File: src/rtl/coi3_pkg.sv
// Shared types and constants for the CoI3 conversion sequencer.
package coi3_pkg;

  localparam int COI3_N_W      = 11;
  localparam int COI3_D_W      = 28;
  localparam int COI3_SYNC_LAT = 4;
  localparam int COI3_N_MIN    = 4;

  typedef enum logic [2:0] {
    ST_IDLE,
    ST_CLEAR,
    ST_ARM,
    ST_RUN,
    ST_CAPTURE
  } coi3_ctrl_state_t;

endpackage

File: src/rtl/coi3_result_buf.sv
// One-entry valid/ready result register; flags a load that finds it full.
module coi3_result_buf
  import coi3_pkg::*;
#(
  parameter int D_W = COI3_D_W
) (
  input  logic           clk,
  input  logic           rstb,
  input  logic           i_load,
  input  logic [D_W-1:0] i_din,
  input  logic           i_ready,
  output logic [D_W-1:0] o_data,
  output logic           o_valid,
  output logic           o_ovr
);

  logic [D_W-1:0] r_data;
  logic           r_valid;
  logic           w_take;

  // A full buffer can still accept a load when it is being drained that cycle.
  assign w_take  = i_load && (!r_valid || i_ready);
  assign o_ovr   = i_load && r_valid && !i_ready;
  assign o_data  = r_data;
  assign o_valid = r_valid;

  always_ff @(posedge clk or negedge rstb) begin
    if (!rstb) begin
      r_data  <= '0;
      r_valid <= 1'b0;
    end else if (w_take) begin
      r_data  <= i_din;
      r_valid <= 1'b1;
    end else if (r_valid && i_ready) begin
      r_valid <= 1'b0;
    end
  end

endmodule

File: src/rtl/coi3_conv_ctrl.sv
// Conversion sequencer for one CoI3 filter: reset/release, watchdog, result capture.
//   state   | meaning
//   IDLE    | filter held in reset, waiting for start
//   CLEAR   | filter held in reset for two cycles
//   ARM     | load watchdog, release filter on exit
//   RUN     | wait for filter done under watchdog
//   CAPTURE | push result into buffer, re-arm if cont
module coi3_conv_ctrl
  import coi3_pkg::*;
#(
  parameter int N_W       = COI3_N_W,
  parameter int D_W       = COI3_D_W,
  parameter int TO_MARGIN = 8
) (
  input  logic           clk,
  input  logic           rstb,
  input  logic           start,
  input  logic           cont,
  input  logic           abort,
  input  logic [N_W-1:0] n_cfg,
  output logic           busy,
  output logic           flt_rst,
  output logic [N_W-1:0] flt_n,
  input  logic           flt_done,
  input  logic [D_W-1:0] flt_dout,
  output logic [D_W-1:0] res_data,
  output logic           res_valid,
  input  logic           res_ready,
  output logic           res_overrun,
  output logic           err_timeout
);

  localparam int              WD_W     = N_W + 2;
  localparam logic [N_W-1:0]  N_MIN    = N_W'(COI3_N_MIN);
  localparam logic [WD_W-1:0] WD_EXTRA = WD_W'(COI3_SYNC_LAT + TO_MARGIN);

  coi3_ctrl_state_t r_state;
  logic             r_busy;
  logic             r_flt_rst;
  logic             r_clr;
  logic             r_ovr;
  logic             r_tmo;
  logic [N_W-1:0]   r_n;
  logic [WD_W-1:0]  r_wd;
  logic             w_load;
  logic             w_ovr;

  assign w_load = (r_state == ST_CAPTURE) && !abort;

  coi3_result_buf #(.D_W(D_W)) u_buf (
    .clk     (clk),
    .rstb    (rstb),
    .i_load  (w_load),
    .i_din   (flt_dout),
    .i_ready (res_ready),
    .o_data  (res_data),
    .o_valid (res_valid),
    .o_ovr   (w_ovr)
  );

  always_ff @(posedge clk or negedge rstb) begin
    if (!rstb) begin
      r_state   <= ST_IDLE;
      r_busy    <= 1'b0;
      r_flt_rst <= 1'b1;
      r_clr     <= 1'b0;
      r_ovr     <= 1'b0;
      r_tmo     <= 1'b0;
      r_n       <= '0;
      r_wd      <= '0;
    end else if (abort) begin
      r_state   <= ST_IDLE;
      r_busy    <= 1'b0;
      r_flt_rst <= 1'b1;
    end else begin
      case (r_state)
        ST_IDLE: begin
          r_busy    <= 1'b0;
          r_flt_rst <= 1'b1;
          if (start) begin
            r_n     <= (n_cfg < N_MIN) ? N_MIN : n_cfg;
            r_ovr   <= 1'b0;
            r_tmo   <= 1'b0;
            r_clr   <= 1'b0;
            r_busy  <= 1'b1;
            r_state <= ST_CLEAR;
          end
        end
        ST_CLEAR: begin
          r_clr <= 1'b1;
          if (r_clr) r_state <= ST_ARM;
        end
        ST_ARM: begin
          r_wd      <= WD_W'(r_n) + WD_EXTRA;
          r_flt_rst <= 1'b0;
          r_state   <= ST_RUN;
        end
        ST_RUN: begin
          // done wins over an expiring watchdog in the same cycle
          if (flt_done) begin
            r_state <= ST_CAPTURE;
          end else if (r_wd == '0) begin
            r_tmo     <= 1'b1;
            r_busy    <= 1'b0;
            r_flt_rst <= 1'b1;
            r_state   <= ST_IDLE;
          end else begin
            r_wd <= r_wd - WD_W'(1);
          end
        end
        ST_CAPTURE: begin
          if (w_ovr) r_ovr <= 1'b1;
          r_flt_rst <= 1'b1;
          r_clr     <= 1'b0;
          if (cont) begin
            r_state <= ST_CLEAR;
          end else begin
            r_busy  <= 1'b0;
            r_state <= ST_IDLE;
          end
        end
        default: begin
          r_state   <= ST_IDLE;
          r_busy    <= 1'b0;
          r_flt_rst <= 1'b1;
        end
      endcase
    end
  end

  assign busy        = r_busy;
  assign flt_rst     = r_flt_rst;
  assign flt_n       = r_n;
  assign res_overrun = r_ovr;
  assign err_timeout = r_tmo;

endmodule

File: config.mk
export PLATFORM = asap7
export DESIGN_NAME = coi3_conv_ctrl
export DESIGN_NICKNAME = d
export VERILOG_FILES = /design/src/rtl/coi3_pkg.sv /design/src/rtl/coi3_result_buf.sv /design/src/rtl/coi3_conv_ctrl.sv
export SDC_FILE = /design/constraint.sdc
export NUM_CORES = 1
export LEC_CHECK = 0
export ABC_AREA = 1
export BUFFER_PORTS_ARGS = -buffer_cell BUFx4_ASAP7_75t_R
export CAP_MARGIN = 20
export CORE_ASPECT_RATIO = 1.75
export CORE_MARGIN = 1
export CORE_UTILIZATION = 38
export CORNER = WC
export CTS_BUF_LIST = BUFx4_ASAP7_75t_R
export DETAILED_ROUTE_END_ITERATION = 8
export PLACE_DENSITY = 0.71
export RECOVER_POWER = 100
export SYNTH_ARGS = -nofsm -noshare
export SYNTH_HDL_FRONTEND = slang
export SYNTH_SLANG_ARGS = --single-unit
export TNS_END_PERCENT = 100
File: constraint.sdc
# times in ps, capacitances in fF
create_clock -name clk -period 470 [get_ports clk]
set_clock_uncertainty 20 [all_clocks]
set_input_delay 0 -clock clk [delete_from_list [all_inputs] [get_ports clk]]
set_output_delay 0 -clock clk [all_outputs]
set_load 0.5 [all_outputs]
==> out/qor.yml, run 1 <==
initial_core_util_pct: 38.9
grt-ovfl-total: 0
dp_cells: 641
viasPerCell: 5.27
cap_violations: 0
dp_slack_ps: 27.1
wl_m2_um: 350
fill_cells: 653
numCtsBuffers: 9
drt-initial-drc-count: 45
startpoint: "r_state[0]"
status: "finished, violations left"
max_slew_margin_pct: -28.0
drive_above_1_share_pct: 42.0
synth_cell_type_count: 28
grtUsageTotal_pct: 7.71
post-route-drc-count: 0
post-route-min-period_ps: 459
finalWeightedCongestion: 0.520
cts_max_level: 3
violations: "slew limit"
utilization_pct: 58.8
grt_start_max_net_pins: 62
p_leak_nw: 785
critPathBufInv: 2
drtAntennaViolNets: 0
min-delay-start: "flt_dout[25]"
cts_sinks: 61
fin_cells: 798
ys_ff_latch: 61
wl_m4_um: 67
rows: 56
setup_viol: 0
critical_path.cell_chain: "NAND2x1 -> NOR2x1 -> AND3x1 -> BUFx3 -> NOR2x1 -> AO21x1 -> BUFx2"
wl_per_cell_um: 1.41
cts_tree: "built"
numPortBuffers: 89
die_w_um: 10.8
peakVddDrop_uv: 2090
cp-end-kind: "flip-flop"
crit_required_ps: 512
cts_buffer_depth: 2
r2r-start: "r_state[0]"
cp_top_family: "simple AND/OR/NAND/NOR gates"
hold_viol_final: 0
total_power_w: 0.000686
crit_path_max_incr_delay_ps: 123
dp_hpwl_um: 811
critical_path.max_fanout: 21
die_area_um2: 188
timing.fmax_mhz: 2180
syn-instance-count: 382
nNetsFinal: 727
drt_wl_total_um: 1120
first_global_vias: 4322
yosysWarnings: 1
slowest_stage: "DFFASRHQNx1"
setup_slack_ps: 11.2
dr.pass1.iters: 2
worst_pin_slew_ps: 410
core-area_um2: 132
critPathKind: "flip-flop to flip-flop"
worst_hold_slack_ps: 6.59
io_pins: 90
cts_root_buf: "BUFx4"
num_antenna_cells: 0
syn_area_per_cell_um2: 0.135
hold_class: "primary input to flip-flop"
syn_to_final_growth_pct: 51.0
cp_common_cell: "NOR2x1"
p_per_area_nw_per_um2: 8830
syn_area_um2: 51.5
grt_pass1_wl_um: 1870
period_share_pct: 97.6
slew_viol_final: 62
die_height_um: 17.4
m3_length_um: 640
clk_pin_slew_ps: 35
vias: 4209
worstPathArrival_ps: 500
grt_setup_unrepaired: "true"
startpoint_type: "flip-flop"
yosysSeqAreaShare_pct: 44.9
insertion_delay_ps: 91
-- per-layer routing --
metal  track usage, %  up-vias  part of all wire (%)
M5               3.43        0                   5.7
M3               18.1      169                    57
M4               2.15       63                   6.0
M7                  0        -                     0
M6                  0        0                     0
M1                  -     1727                     -
M2               13.4     2250                    31
-- tightest hold or removal path, delay by kind of cell --
kind | cells | cell delay, ps
buf+inv | 4 | 115
compound gates | 1 | 29
-- registers in the layout, summed over array words and instances, names as in the netlist --
signal,flops
u_buf.o_data,28
flt_rst,1
busy,1
res_overrun,1
r_clr,1
err_timeout,1
flt_n,11
u_buf.o_valid,1
r_state,3
r_wd,13
-- cells by family (layout without fill, tap and decap cells) --
group / after synthesis / in the layout / synth area share [%]
simple gates: 138 / 138 / 25.5
buf+inv: 82 / 326 / 8.81
compound gates: 95 / 95 / 19.1
flops: 61 / 61 / 44.9
other cells: 1 / 61 / 0.0850
xor+xnor: 5 / 5 / 1.56
-- cells in the mapped netlist --
cell / instances / area, µm²
AND2x2: 6 / 0.525
AND3x1: 10 / 0.875
AO21x1: 44 / 3.85
AO21x2: 1 / 0.102
AOI21x1: 14 / 1.63
AOI22x1: 2 / 0.292
BUFx2: 5 / 0.365
BUFx3: 3 / 0.262
BUFx6f: 6 / 0.875
DFFASRHQNx1: 61 / 23.1
INVx1: 65 / 2.84
INVx2: 2 / 0.117
INVx3: 1 / 0.0729
NAND2x1: 37 / 3.24
NAND2x2: 8 / 1.17
NAND3x1: 3 / 0.481
NOR2x1: 61 / 5.34
NOR2x2: 3 / 0.437
NOR3x1: 2 / 0.321
OA211x2: 1 / 0.117
OA21x2: 3 / 0.306
OAI21x1: 28 / 3.27
OAI22x1: 2 / 0.292
OR2x2: 2 / 0.175
OR3x1: 3 / 0.262
OR4x1: 3 / 0.306
TIEHIx1: 1 / 0.0437
XOR2x2: 5 / 0.802
-- worst paths after layout --
kind                            slack (ps)  cells past startpoint          endpoint
worst max-delay path                    11                      7         flt_n[10]
worst min-delay path                     7                      5  u_buf.o_data[25]
worst max register to register          11                      7         flt_n[10]
worst min register to register          65                      1          flt_n[1]
max in group asynchronous              191                      5           flt_rst
min in group asynchronous               83                      5       res_overrun
-- per-stage QoR --
step	setup TNS, ps	instance area (µm²)
CTS	0	77.3
floorplan	0	54.1
global placement	0	66.0
detailed placement	0	66.0
finish	0	77.8
global route	-0.303	77.8
-- timing repair --
item	CTS	global route
hold buffers	132	8
endpoints found under the hold margin	109	7
setup endpoints to repair	0	18
setup buffers	0	1
-- cells in the final DEF (no fill, tap or decap), drive strengths merged --
cell,synthesis,layout
XOR2,5,5
OR4,3,3
OA211,1,1
AOI21,14,14
AOI22,2,2
NOR2,64,64
AND3,10,10
DFFASRHQN,61,61
OA21,3,3
TIEHI,1,61
NOR3,2,2
AO21,45,45
INV,68,74
OR3,3,3
NAND3,3,3
NAND2,45,45
BUF,14,252
AND2,6,6
OAI22,2,2
OAI21,28,28
OR2,2,2
-- power breakdown --
| part | internal, W | total [W] | switching, W | leakage (nW) |
|---|---|---|---|---|
| Clock | 0.0000341 | 0.0000798 | 0.0000457 | 23.6 |
| Combinational | 0.000203 | 0.000361 | 0.000157 | 610 |
| Sequential | 0.000196 | 0.000246 | 0.0000499 | 151 |
| Total | 0.000433 | 0.000686 | 0.000253 | 785 |
-- area by class of cell --
class	count	area (µm²)	share of cell area [%]
multi-input cells	238	23.7	30.5
flip-flops and latches	61	23.1	29.7
repair buffers	242	20.5	26.3
well taps	112	3.27	4.20
inverters	68	3.02	3.88
tie cells	61	2.67	3.43
clock buffers	10	1.02	1.31
clock inverters	6	0.467	0.600
Note: power is estimated with default switching activity, not from simulation.
==> run 2: changes to the inputs <==
CORE_UTILIZATION = 50   (was 38)
PLACE_DENSITY = 0.85   (was 0.71)
==> out/qor.yml, run 2 (synthesis results as in run 1) <==
status: "finished, violations left"
violations: "slew limit"
syn_to_final_growth_pct: 50.8
first_global_vias: 4353  # +0.72%
r2r_cells: 7  # unchanged
insertion_delay_ps: 91  # about the same
post-route-min-period_ps: 462  # +3.47 ps
cap_violations: 0  # unchanged
die_height_um: 15.4  # -11%
grt-ovfl-total: 0  # unchanged
vias: 4396  # +4.4%
r2r-start: "r_state[1]"
max_slew_margin_pct: -8.59  # +19 points
dp_cells: 628  # -2.0%
worst_pin_slew_ps: 347  # -62.0 ps
grt_start_max_net_pins: 52  # -16%
initial_core_util_pct: 51.1  # +12 points
critical_path.max_fanout: 29  # +38%
fin_cells: 788  # -1.3%
startpoint: "r_state[1]"
nNetsFinal: 731  # +0.55%
die_area_um2: 149  # -21%
startpoint_type: "flip-flop"
setup_viol: 0  # unchanged
cts_root_buf: "BUFx4"
hold_viol_final: 0  # unchanged
cts_tree: "built"
timing.fmax_mhz: 2160  # -0.75%
period_share_pct: 98.3  # +0.74 points
peakVddDrop_uv: 2480  # +18%
numCtsBuffers: 9  # unchanged
grtUsageTotal_pct: 10.7  # +3.0 points
p_per_area_nw_per_um2: 9080  # +2.8%
min_path_cells: 6  # +1
final_cell_mix: "BUFx2, BUFx4, INVx1"
largest_reg_flops: 28  # unchanged
slew_viol_final: 52  # -16%
finalWeightedCongestion: 0.532  # +2.3%
final_common_cell: "BUFx2"
cp-end-kind: "flip-flop"
critPathKind: "flip-flop to flip-flop"
die_w_um: 9.67  # -10%
grt_pass1_wl_um: 2030  # +8.5%
numPortBuffers: 89  # unchanged
drt-initial-drc-count: 68  # +51%
p_leak_nw: 789  # +0.50%
wl_per_cell_um: 1.62  # +15%
cts_buffer_depth: 2  # unchanged
io_pins: 90  # unchanged
core-area_um2: 101  # -24%
hold_class: "primary input to flip-flop"
viasPerCell: 5.58  # +5.8%
dp_hpwl_um: 791  # -2.5%
cts_max_level: 3  # unchanged
num_antenna_cells: 0  # unchanged
drtAntennaViolNets: 0  # unchanged
clk_pin_slew_ps: 32  # -3 ps
post-route-drc-count: 0  # unchanged
worstPathArrival_ps: 503  # +3 ps
rows: 49  # -13%
crit_required_ps: 511  # about the same
worst_hold_slack_ps: 4.04  # -2.55 ps
cts_sinks: 61  # unchanged
drt_wl_total_um: 1280  # +14%
dr.pass1.iters: 4  # +2
min-delay-start: "flt_done"
drive_above_1_share_pct: 42.8  # +0.77 points
[run 2: worst paths after layout]
path / endpoint / slack, ps
max in group asynchronous: flt_rst / 197
min in group asynchronous: r_wd[5] / 35
worst max register to register: u_buf.o_data[14] / 8
worst max-delay path: u_buf.o_data[14] / 8
worst min-delay path: r_wd[10] / 4
worst min register to register: flt_n[1] / 64
[run 2: power by group]
group / internal (W) / total [W] / switching (W)
Sequential: 0.000196 / 0.000248 / 0.0000521
Combinational: 0.000214 / 0.000382 / 0.000168
Clock: 0.0000304 / 0.0000746 / 0.0000442
[run 2: layout make-up]
type                            instances  area (µm²)
Clock buffer                            9       0.919
Clock inverter                          7       0.437
Fill cell                             405        23.1
Inverter                               68        3.03
Multi-Input combinational cell        238        23.8
Sequential cell                        61        23.1
Tap cell                               98        2.86
Tie cell                               61        2.67
Timing Repair Buffer                  246        20.8
[run 2: what timing repair did]
action	CTS	global route
endpoints found under the hold margin	103	10
hold buffers	131	9
endpoints found under the setup margin	0	29
setup buffers	0	4
[run 2: through the flow]
stage / util [%] / setup TNS [ps] / power, W / worst slack (ps) / instance area (µm²)
after CTS: 76.2 / 0 / 0.000691 / 5.42 / 76.7
after global placement: 65.3 / 0 / 0.000566 / 32.6 / 65.7
after floorplan: - / 0 / 0.000466 / 34.7 / 54.1
after detailed placement: 65.3 / 0 / 0.000571 / 23.9 / 65.7
final: 77.1 / 0 / 0.000705 / 7.78 / 77.6
after global routing: 77.1 / -5.97 / 0.000731 / -3.02 / 77.6
[run 2: metal layers]
metal	global-route usage, %	wire length, µm	part of all wire (%)	up-vias
M3	24.7	740	58	293
M1	-	-	-	1735
M2	19.1	362	28	2310
M6	0	0	0	0
M4	2.90	120	9.4	58
M7	0	0	0	-
M5	4.40	56	4.4	0
[run 2: critical path, cell delays in order, from the launching register on]
cell         delay, ps
DFFASRHQNx1        123
NAND2x1             53
OR3x1               52
NOR2x1              42
BUFx6f              56
NOR2x1              25
AO21x1              30
BUFx2               28
